<file path="src/rtl/uart_tx_scheduler_if.sv">
// ============================================================================
// uart_tx_scheduler_if -- requester and tx_module side signals of the scheduler
// Revision 1.0
// ============================================================================
`default_nettype none

interface uart_tx_scheduler_if #(
  parameter int NUM_REQ         = 4,
  parameter int MAX_UART_DATA_W = 8,
  parameter int TOTAL_CONF_W    = 5,
  parameter int GAP_W           = 8
);
  localparam int ID_W = $clog2(NUM_REQ);

  logic                                 enable_i;
  logic [TOTAL_CONF_W-1:0]              conf_i;
  logic [GAP_W-1:0]                     gap_i;
  logic [NUM_REQ-1:0]                   req_valid_i;
  logic [NUM_REQ*MAX_UART_DATA_W-1:0]   req_data_i;
  logic [NUM_REQ-1:0]                   req_ready_o;
  logic [NUM_REQ-1:0]                   req_sent_o;
  logic [ID_W-1:0]                      grant_id_o;
  logic                                 tx_en_o;
  logic                                 tx_start_o;
  logic [TOTAL_CONF_W-1:0]              tx_conf_o;
  logic [MAX_UART_DATA_W-1:0]           tx_data_o;
  logic                                 tx_done_i;
  logic                                 tx_busy_i;
  logic                                 busy_o;
  logic                                 timeout_o;

  // The scheduler itself is the master.
  modport master (
    input  enable_i, conf_i, gap_i, req_valid_i, req_data_i, tx_done_i, tx_busy_i,
    output req_ready_o, req_sent_o, grant_id_o, tx_en_o, tx_start_o, tx_conf_o,
           tx_data_o, busy_o, timeout_o
  );

  modport slave (
    output enable_i, conf_i, gap_i, req_valid_i, req_data_i, tx_done_i, tx_busy_i,
    input  req_ready_o, req_sent_o, grant_id_o, tx_en_o, tx_start_o, tx_conf_o,
           tx_data_o, busy_o, timeout_o
  );
endinterface

`default_nettype wire

</file>
<file path="src/rtl/uart_tx_scheduler.sv">
// ============================================================================
// uart_tx_scheduler -- round-robin sharing of one tx_module among NUM_REQ byte sources
// Revision 1.0
// ============================================================================
`default_nettype none

module uart_tx_scheduler #(
  parameter int NUM_REQ         = 4,
  parameter int MAX_UART_DATA_W = 8,
  parameter int TOTAL_CONF_W    = 5,
  parameter int GAP_W           = 8,
  parameter int TIMEOUT_W       = 16
) (
  input  logic                 clk_i,
  input  logic                 rst_ni,
  uart_tx_scheduler_if.master  bus
);
  localparam int ID_W = $clog2(NUM_REQ);
  localparam logic [TIMEOUT_W-1:0] WD_LAST = {{(TIMEOUT_W-1){1'b1}}, 1'b0};

  typedef enum logic [1:0] {
    ST_IDLE      = 2'd0,
    ST_START     = 2'd1,
    ST_WAIT_DONE = 2'd2,
    ST_GAP       = 2'd3
  } state_e;

  state_e                     state_q, state_d;
  logic [ID_W-1:0]            ptr_q, ptr_d;
  logic [ID_W-1:0]            grant_id_q, grant_id_d;
  logic [GAP_W-1:0]           gap_cnt_q, gap_cnt_d;
  logic [TIMEOUT_W-1:0]       wd_q, wd_d;
  logic [NUM_REQ-1:0]         req_ready_q, req_ready_d;
  logic [NUM_REQ-1:0]         req_sent_q, req_sent_d;
  logic                       tx_en_q, tx_en_d;
  logic                       tx_start_q, tx_start_d;
  logic [TOTAL_CONF_W-1:0]    tx_conf_q, tx_conf_d;
  logic [MAX_UART_DATA_W-1:0] tx_data_q, tx_data_d;
  logic                       busy_q, busy_d;
  logic                       timeout_q, timeout_d;

  logic                       arb_found;
  logic                       arb_hi_found;
  logic [ID_W-1:0]            arb_hi_idx;
  logic [ID_W-1:0]            arb_lo_idx;
  logic [ID_W-1:0]            arb_winner;
  logic [MAX_UART_DATA_W-1:0] win_data;
  logic                       frame_end;

  // Lowest valid index at/above the pointer wins; otherwise the lowest valid index overall.
  always_comb begin
    arb_found    = 1'b0;
    arb_hi_found = 1'b0;
    arb_hi_idx   = '0;
    arb_lo_idx   = '0;
    for (int k = NUM_REQ - 1; k >= 0; k--) begin
      if (bus.req_valid_i[k]) begin
        arb_found  = 1'b1;
        arb_lo_idx = ID_W'(k);
        if (ID_W'(k) >= ptr_q) begin
          arb_hi_found = 1'b1;
          arb_hi_idx   = ID_W'(k);
        end
      end
    end
    arb_winner = arb_hi_found ? arb_hi_idx : arb_lo_idx;
  end

  always_comb begin
    win_data = '0;
    for (int k = 0; k < NUM_REQ; k++) begin
      if (ID_W'(k) == arb_winner) begin
        win_data = bus.req_data_i[k*MAX_UART_DATA_W +: MAX_UART_DATA_W];
      end
    end
  end

  always_comb begin
    state_d     = state_q;
    ptr_d       = ptr_q;
    grant_id_d  = grant_id_q;
    gap_cnt_d   = gap_cnt_q;
    wd_d        = wd_q;
    req_ready_d = '0;
    req_sent_d  = '0;
    tx_start_d  = 1'b0;
    tx_conf_d   = tx_conf_q;
    tx_data_d   = tx_data_q;
    timeout_d   = timeout_q;
    frame_end   = 1'b0;

    case (state_q)
      ST_IDLE: begin
        if (bus.enable_i && arb_found && !bus.tx_busy_i) begin
          req_ready_d = NUM_REQ'(1) << arb_winner;
          tx_data_d   = win_data;
          tx_conf_d   = bus.conf_i;
          grant_id_d  = arb_winner;
          ptr_d       = (arb_winner == ID_W'(NUM_REQ - 1)) ? '0 : arb_winner + ID_W'(1);
          state_d     = ST_START;
        end
      end
      ST_START: begin
        tx_start_d = 1'b1;
        wd_d       = '0;
        state_d    = ST_WAIT_DONE;
      end
      ST_WAIT_DONE: begin
        wd_d = wd_q + TIMEOUT_W'(1);
        // A done arriving on the saturation cycle still counts as a good frame.
        if (bus.tx_done_i) begin
          req_sent_d = NUM_REQ'(1) << grant_id_q;
          frame_end  = 1'b1;
        end else if (wd_q == WD_LAST) begin
          timeout_d = 1'b1;
          frame_end = 1'b1;
        end
      end
      ST_GAP: begin
        if (gap_cnt_q == '0) begin
          state_d = ST_IDLE;
        end else begin
          gap_cnt_d = gap_cnt_q - GAP_W'(1);
        end
      end
      default: state_d = ST_IDLE;
    endcase

    if (frame_end) begin
      if (bus.gap_i == '0) begin
        state_d = ST_IDLE;
      end else begin
        state_d   = ST_GAP;
        gap_cnt_d = bus.gap_i - GAP_W'(1);
      end
    end
  end

  // tx_en is held high while a frame is in flight so enable_i cannot cut it off.
  assign tx_en_d = bus.enable_i || (state_d == ST_START) || (state_d == ST_WAIT_DONE);
  assign busy_d  = (state_d != ST_IDLE);

  always_ff @(posedge clk_i or negedge rst_ni) begin
    if (!rst_ni) begin
      state_q     <= ST_IDLE;
      ptr_q       <= '0;
      grant_id_q  <= '0;
      gap_cnt_q   <= '0;
      wd_q        <= '0;
      req_ready_q <= '0;
      req_sent_q  <= '0;
      tx_en_q     <= 1'b0;
      tx_start_q  <= 1'b0;
      tx_conf_q   <= '0;
      tx_data_q   <= '0;
      busy_q      <= 1'b0;
      timeout_q   <= 1'b0;
    end else begin
      state_q     <= state_d;
      ptr_q       <= ptr_d;
      grant_id_q  <= grant_id_d;
      gap_cnt_q   <= gap_cnt_d;
      wd_q        <= wd_d;
      req_ready_q <= req_ready_d;
      req_sent_q  <= req_sent_d;
      tx_en_q     <= tx_en_d;
      tx_start_q  <= tx_start_d;
      tx_conf_q   <= tx_conf_d;
      tx_data_q   <= tx_data_d;
      busy_q      <= busy_d;
      timeout_q   <= timeout_d;
    end
  end

  assign bus.req_ready_o = req_ready_q;
  assign bus.req_sent_o  = req_sent_q;
  assign bus.grant_id_o  = grant_id_q;
  assign bus.tx_en_o     = tx_en_q;
  assign bus.tx_start_o  = tx_start_q;
  assign bus.tx_conf_o   = tx_conf_q;
  assign bus.tx_data_o   = tx_data_q;
  assign bus.busy_o      = busy_q;
  assign bus.timeout_o   = timeout_q;

endmodule

`default_nettype wire
</file>
<file path="src/flat_wrapper.sv">
// flat-port wrapper written by rule: the top's interface ports become plain ports
module uart_tx_scheduler_flat 
#(
  parameter int NUM_REQ         = 4,
  parameter int MAX_UART_DATA_W = 8,
  parameter int TOTAL_CONF_W    = 5,
  parameter int GAP_W           = 8,
  parameter int TIMEOUT_W       = 16
)
  (clk_i, rst_ni, bus_enable_i, bus_conf_i, bus_gap_i, bus_req_valid_i, bus_req_data_i, bus_tx_done_i, bus_tx_busy_i, bus_req_ready_o, bus_req_sent_o, bus_grant_id_o, bus_tx_en_o, bus_tx_start_o, bus_tx_conf_o, bus_tx_data_o, bus_busy_o, bus_timeout_o);
  uart_tx_scheduler_if #(.NUM_REQ(NUM_REQ), .MAX_UART_DATA_W(MAX_UART_DATA_W), .TOTAL_CONF_W(TOTAL_CONF_W), .GAP_W(GAP_W)) bus_i ();
  input  logic clk_i;
  input  logic rst_ni;
  input wire logic [$bits(bus_i.enable_i)-1:0] bus_enable_i;
  input wire logic [$bits(bus_i.conf_i)-1:0] bus_conf_i;
  input wire logic [$bits(bus_i.gap_i)-1:0] bus_gap_i;
  input wire logic [$bits(bus_i.req_valid_i)-1:0] bus_req_valid_i;
  input wire logic [$bits(bus_i.req_data_i)-1:0] bus_req_data_i;
  input wire logic [$bits(bus_i.tx_done_i)-1:0] bus_tx_done_i;
  input wire logic [$bits(bus_i.tx_busy_i)-1:0] bus_tx_busy_i;
  output wire logic [$bits(bus_i.req_ready_o)-1:0] bus_req_ready_o;
  output wire logic [$bits(bus_i.req_sent_o)-1:0] bus_req_sent_o;
  output wire logic [$bits(bus_i.grant_id_o)-1:0] bus_grant_id_o;
  output wire logic [$bits(bus_i.tx_en_o)-1:0] bus_tx_en_o;
  output wire logic [$bits(bus_i.tx_start_o)-1:0] bus_tx_start_o;
  output wire logic [$bits(bus_i.tx_conf_o)-1:0] bus_tx_conf_o;
  output wire logic [$bits(bus_i.tx_data_o)-1:0] bus_tx_data_o;
  output wire logic [$bits(bus_i.busy_o)-1:0] bus_busy_o;
  output wire logic [$bits(bus_i.timeout_o)-1:0] bus_timeout_o;
  assign bus_i.enable_i = bus_enable_i;
  assign bus_i.conf_i = bus_conf_i;
  assign bus_i.gap_i = bus_gap_i;
  assign bus_i.req_valid_i = bus_req_valid_i;
  assign bus_i.req_data_i = bus_req_data_i;
  assign bus_i.tx_done_i = bus_tx_done_i;
  assign bus_i.tx_busy_i = bus_tx_busy_i;
  assign bus_req_ready_o = bus_i.req_ready_o;
  assign bus_req_sent_o = bus_i.req_sent_o;
  assign bus_grant_id_o = bus_i.grant_id_o;
  assign bus_tx_en_o = bus_i.tx_en_o;
  assign bus_tx_start_o = bus_i.tx_start_o;
  assign bus_tx_conf_o = bus_i.tx_conf_o;
  assign bus_tx_data_o = bus_i.tx_data_o;
  assign bus_busy_o = bus_i.busy_o;
  assign bus_timeout_o = bus_i.timeout_o;
  uart_tx_scheduler #(.NUM_REQ(NUM_REQ), .MAX_UART_DATA_W(MAX_UART_DATA_W), .TOTAL_CONF_W(TOTAL_CONF_W), .GAP_W(GAP_W), .TIMEOUT_W(TIMEOUT_W)) u_core (.clk_i(clk_i), .rst_ni(rst_ni), .bus(bus_i));
endmodule
</file>
<file path="config.mk">
export PLATFORM = ihp-sg13g2
export DESIGN_NAME = uart_tx_scheduler_flat
export DESIGN_NICKNAME = d
export VERILOG_FILES = /design/src/rtl/uart_tx_scheduler_if.sv /design/src/rtl/uart_tx_scheduler.sv /design/src/flat_wrapper.sv
export SDC_FILE = /design/constraint.sdc
export NUM_CORES = 1
export LEC_CHECK = 0
export ABC_AREA = 1
export BUFFER_PORTS_ARGS = -buffer_cell sg13g2_buf_2
export CELL_PAD_IN_SITES_DETAIL_PLACEMENT = 1
export CELL_PAD_IN_SITES_GLOBAL_PLACEMENT = 1
export CORE_UTILIZATION = 41
export CTS_BUF_LIST = sg13g2_buf_4 sg13g2_buf_8 sg13g2_buf_16
export DETAILED_ROUTE_END_ITERATION = 12
export MAX_ROUTING_LAYER = Metal4
export PLACE_DENSITY_LB_ADDON = 0.15
export SLEW_MARGIN = 20
export SYNTH_ARGS = -nofsm -noshare
export SYNTH_HDL_FRONTEND = slang
export SYNTH_SLANG_ARGS = --single-unit
</file>
<file path="constraint.sdc">
create_clock -name clk_i -period 1.2 [get_ports clk_i]
set_input_delay 0.12 -clock clk_i [delete_from_list [all_inputs] [get_ports clk_i]]
set_output_delay 0.12 -clock clk_i [all_outputs]
set_load 0.02 [all_outputs]
</file>
==> results.ini, run 1 <==
[clocking]
insertion_delay_ps=240
cts_tree=built
clkSinkCount=55
postCtsHoldBufs=0
clk_pin_slew_ps=50
clockRootBuffer=buf_4
cts_buffers=9
clockBufferDepth=2
h-tree-depth=3

[route]
via_count=2669
drtIter0Drc=128
ant_nets=0
first_pass_iters=4
dr_wl_metal3_microns=4620
vias_per_cell=5.35
routed_wl_microns=11800
metal2_length_microns=7100
wire_per_inst_microns=23.7
wl_metal4_microns=93
drc_errors=0

[synthesis]
synth_top_area_cell=dfrbpq_1
synth_seq_area_share_pct=50.9
syn_nets=408
postSynthCellCount=354
netlist.area_leader.share_pct=50.9
yosys_warnings=1
ys_top_cells_by_area=dfrbpq_1, nand2_1, nand3_1
netlist_area_sq_mm=0.00529
synth.distinct_cells=28
synth_seq_cells=55
synth_area_per_cell_sq_um=15.0

[layout]
syn2layout_area_growth_pct=27.0
final_cell_area_sq_mm=0.00672
post-route-util_pct=54.1
drive_gt1_share_pct=30.5
antenna_cells=0
final_nets=554

[job]
timing.max_cap.violations=0

[sta]
drv_fanout=0
worst_slew_pin_slew_ps=235
setup_slack_ps=72.3
slew_violations=0
rsz0062_at_grt=true
setup_viol=0
period_needed_ps=1130
final_hold_viol_count=0
skew_ps=8.14
slew-limit-headroom_pct=90.6
fmax_mhz=887
fin_crit_sh_pct=94.0

[place]
place_area_sq_mm=0.00639
port_buffers=80
pre_cts_ws_ps=-48.3
place.gp.congestion=0.605
hpwl_microns=9790

[worst_hold_path]
min_from=bus_tx_done_i
hold_end=u_core.bus.timeout_o
hold_depth=2
worst_hold_path_type=in2reg

[grt]
grt_first_pass_wirelength_microns=18200
overflow=0
antenna_found_initial=0
grt_max_degree=9
grt_pass1_vias=2863
grt_usage_pct=10.2

[outcome]
status=finished clean

[setup_path]
r2r_end=u_core.gap_cnt_q[1]
setup.worst_path.class=reg2reg
r2r_slack_ps=70
reg2reg_from=u_core.wd_q[12]
start_kind=flop
worstPathMaxFanout=8
cp.arrival_ps=1240
end_kind=flop
required_ps=1310
r2r_cells=7

[die]
die_h_microns=149
start_util_pct=42.6
floorplan.rows=29
io-pin-count=81
die-area_sq_mm=0.0221
fp.dieW_microns=149
num_tap_cells=0
coreArea_sq_mm=0.0124

[power]
p_per_area_mw_per_mm2=936
power.leakage_uw=0.337
worst_ir_drop_vdd_v=0.0107

## worst max-delay path, stage by stage (launching register included)
cell,delay (ps)
dfrbpq_1,230
nand2_1,100
nor4_1,220
nand2_2,120
nand2_2,60
nand2_2,80
buf_4,110
o21ai_1,90
## logic make-up (layout without fill, tap and decap cells)
| family | after synthesis | after routing | share of synthesized area (%) |
|---|---|---|---|
| buf+inv | 47 | 192 | 5.62 |
| compound gates | 42 | 42 | 7.37 |
| flops | 55 | 55 | 50.9 |
| mux | 5 | 5 | 1.71 |
| simple gates | 197 | 197 | 32.2 |
| xor+xnor | 8 | 8 | 2.19 |
## sequential cells by signal, indices dropped and copies added, names as in the netlist
register                count
u_core.bus.tx_start_o       1
u_core.bus.req_ready_o      4
u_core.gap_cnt_q            8
u_core.bus.tx_data_o        8
u_core.wd_q                16
u_core.bus.timeout_o        1
u_core.bus.grant_id_o       2
u_core.bus.busy_o           1
u_core.bus.tx_conf_o        5
u_core.ptr_q                2
u_core.bus.req_sent_o       4
u_core.bus.tx_en_o          1
u_core.state_q              2
## report_power, final
group | switching [uW] | internal, uW
Combinational | 1220 | 923
Clock | 392 | 280
Sequential | 207 | 3270
Total | 1810 | 4470
## cell usage in the layout, fill, tap and decap left out
master,netlist,final
a21o_1,2,2
a21oi_1,24,23
nor2_1,31,27
nand3b_1,1,1
nor2_2,6,10
nand2b_1,13,12
nand2_1,52,43
a21oi_2,0,1
nor3_1,7,3
and2_1,1,1
xnor2_1,5,5
nor4_1,6,6
inv_1,38,37
o21ai_1,15,15
buf_4,0,13
buf_8,1,2
dfrbpq_2,0,5
buf_1,3,45
dfrbpq_1,55,50
a22oi_1,1,1
nor3_2,3,7
nand4_1,2,2
nand2_2,6,15
xor2_1,3,3
inv_2,1,3
mux2_1,5,5
nand2b_2,1,2
buf_2,3,91
nand3_1,38,38
nor2b_2,0,2
nor2b_1,30,28
inv_4,1,1
## cell type report
cell class | instances | area, sq um
Multi-Input combinational cell | 252 | 2400
Clock buffer | 9 | 131
Clock inverter | 1 | 5.44
Fill cell | 903 | 5700
Timing Repair Buffer | 142 | 1260
Inverter | 40 | 229
Sequential cell | 55 | 2700
## worst max-delay path by stage
stage | cells after the start | endpoint | slack, ps | startpoint
after floorplan | 9 | u_core.gap_cnt_q[4] | 140 | u_core.state_q[1]
after global placement | 8 | u_core.bus.grant_id_o[0] | 20 | u_core.state_q[1]
after detailed placement | 9 | u_core.bus.tx_data_o[2] | -50 | u_core.state_q[0]
after CTS | 8 | u_core.wd_q[14] | 0.7 | u_core.wd_q[1]
after global routing | 12 | u_core.bus.tx_data_o[7] | -50 | u_core.ptr_q[0]
final | 7 | u_core.gap_cnt_q[1] | 70 | u_core.wd_q[12]
## per-stage QoR
| step | total power (uW) | std cells | hold WS, ps | setup TNS, ps |
|---|---|---|---|---|
| finish | 6290 | 499 | 50.3 | 0 |
| floorplan | 4720 | 354 | 201 | 0 |
| global route | 6660 | 499 | 34.3 | -432 |
| CTS | 6210 | 491 | 50.5 | 0 |
| global placement | 5470 | 481 | 277 | 0 |
| detailed placement | 5530 | 481 | 283 | -293 |
## what timing repair did
item                                    CTS  global route
endpoints found under the setup margin   16            33
pin swaps                                 1             9
gates resized for setup                   3            33
setup buffers                             0             8
## synthesized netlist by cell type
cell and n:
nand2_2 6, nand4_1 2, and2_1 1, nor2_2 6, nand2b_2 1, inv_2 1, nor2b_1 30, a21o_1 2
nor4_1 6, a22oi_1 1, nor3_1 7, xnor2_1 5, inv_4 1, nand2_1 52, o21ai_1 15, nand3b_1 1
nor3_2 3, buf_8 1, xor2_1 3, buf_1 3, nor2_1 31, mux2_1 5, a21oi_1 24, dfrbpq_1 55
buf_2 3, nand2b_1 13, nand3_1 38, inv_1 38
## layer usage
| layer | vias up | global-route usage, % | part of all wire, % |
|---|---|---|---|
| Metal1 | 1479 | - | - |
| Metal2 | 1159 | 20.1 | 60 |
| Metal3 | 31 | 10.4 | 39 |
| Metal4 | 0 | 0 | 0.79 |
| Metal5 | - | - | 0 |
No activity file was read; power rests on OpenSTA's default activity.
==> inputs of run 2 (changes only) <==
- PLACE_DENSITY: unset -> 0.83
- PLACE_DENSITY_LB_ADDON: 0.15 -> unset
==> results.ini, run 2 (synthesis gave the netlist of run 1 again) <==
[route]
vias_per_cell=5.59
metal2_length_microns=7150
wire_per_inst_microns=25.4
routed_wl_microns=12600
drtIter0Drc=180
via_count=2769
drc_errors=0
ant_nets=0
wl_metal4_microns=202
dr_wl_metal3_microns=5210
first_pass_iters=4

[grt]
overflow=0
metal4_usage_pct=0
grt_busiest_layer=Metal2
grt_pass1_vias=2938
grt_usage_pct=10.3
metal3_usage_pct=11.6
grt_first_pass_wirelength_microns=18700
antenna_found_initial=0
grt_max_degree=9
use_metal2_pct=19.0

[setup_path]
reg2reg_from=u_core.state_q[0]
end_kind=flop
r2r_slack_ps=30
required_ps=1300
worstPathMaxFanout=3
r2r_end=u_core.gap_cnt_q[4]
r2r_cells=8
start_kind=flop
cp.arrival_ps=1280
setup.worst_path.class=reg2reg

[layout]
final_common_cell=buf_2
final_cell_mix=buf_2, dfrbpq_1, nand2_1, buf_1, nand3_1
final_nets=550
antenna_cells=0
fill_cells=902
final_cell_area_sq_mm=0.00676
max_flop_register=u_core.wd_q
drive_gt1_share_pct=32.1
largest_register_ffs=16
syn2layout_area_growth_pct=27.7

[die]
coreArea_sq_mm=0.0124
die_h_microns=149
io-pin-count=81
num_tap_cells=0
die-area_sq_mm=0.0221
floorplan.rows=29
start_util_pct=42.6
fp.dieW_microns=149

[power]
p_per_area_mw_per_mm2=941
worst_ir_drop_vdd_v=0.0103
power.leakage_uw=0.334

[clocking]
cts_buffers=9
cts_tree=built
clk_pin_slew_ps=50
clockBufferDepth=2
clkSinkCount=55
insertion_delay_ps=230
postCtsHoldBufs=0
clockRootBuffer=buf_4
h-tree-depth=3

[sta]
setup_viol=0
setup_slack_ps=25.1
fmax_mhz=851
period_needed_ps=1170
final_hold_viol_count=0
slew-limit-headroom_pct=91.1
worst_slew_pin_slew_ps=224
slew_violations=0
fin_crit_sh_pct=97.9
rsz0062_at_grt=true
drv_fanout=0
skew_ps=5.01

[place]
hpwl_microns=9870
place_area_sq_mm=0.00633
port_buffers=80
pre_cts_ws_ps=-28.9
place.gp.congestion=0.721

[worst_hold_path]
hold_end=u_core.gap_cnt_q[7]
min_from=bus_gap_i[7]
hold_depth=3
worst_hold_path_type=in2reg

[job]
timing.max_cap.violations=0

[outcome]
status=finished clean

## run 2: cell types whose count changed in the layout (fill, tap and decap cells not counted), sizes merged
cell and change:
buf -4
## run 2: critical path: stages (launching register included)
cell      delay, ps
dfrbpq_1        210
nand2_1         110
nor2_2          100
nand2_2          80
nor3_2          160
buf_1           110
xor2_1          110
nand3_1         100
o21ai_1          60
## run 2: metrics by stage
step / hold slack, ps / TNS (ps) / util [%] / total power (uW) / std cells
finish: 62.5 / 0 / 54.4 / 6360 / 495
detailed placement: 288 / -76.4 / 51.0 / 5520 / 471
global placement: 269 / 0 / 51.0 / 5450 / 471
floorplan: 201 / 0 / - / 4720 / 354
CTS: 51.8 / 0 / 52.1 / 6180 / 481
global route: 52.1 / -397 / 54.4 / 6730 / 495
## run 2: layout make-up
cell class,count,area (sq um),share of cell area (%)
inverter,40,232,3.44
sequential,55,2710,40.1
multi-input combinational,252,2400,35.5
timing repair buffer,138,1280,19.0
clock buffer,9,131,1.93
clock inverter,1,5.44,0.0805
## run 2: repair_timing
action | 4_1_cts | 5_1_grt
resized for setup | 2 | 43
gates cloned | 0 | 0
setup endpoints to repair | 8 | 33
setup buffers | 0 | 15
pin swaps | 1 | 14
## run 2: worst max path at each step
stage	to	cells past startpoint	from
5_1_grt	u_core.gap_cnt_q[4]	8	u_core.state_q[0]
2_1_floorplan	u_core.gap_cnt_q[4]	9	u_core.state_q[1]
6_report	u_core.gap_cnt_q[4]	8	u_core.state_q[0]
3_3_place_gp	u_core.bus.tx_data_o[3]	11	u_core.ptr_q[0]
4_1_cts	u_core.wd_q[14]	8	u_core.wd_q[1]
3_5_place_dp	u_core.bus.tx_data_o[6]	10	u_core.ptr_q[0]
## run 2: power by group
part           switching (uW)  total [uW]  internal [uW]
sequential                228        3500           3280
clock                     366         646            279
combinational            1250        2210            966
total                    1840        6360           4520
## run 2: routing by layer
layer	share of wire, %	vias to the layer above
Metal1	-	1476
Metal4	1.6	0
Metal2	57	1257
Metal5	0	-
Metal3	41	36
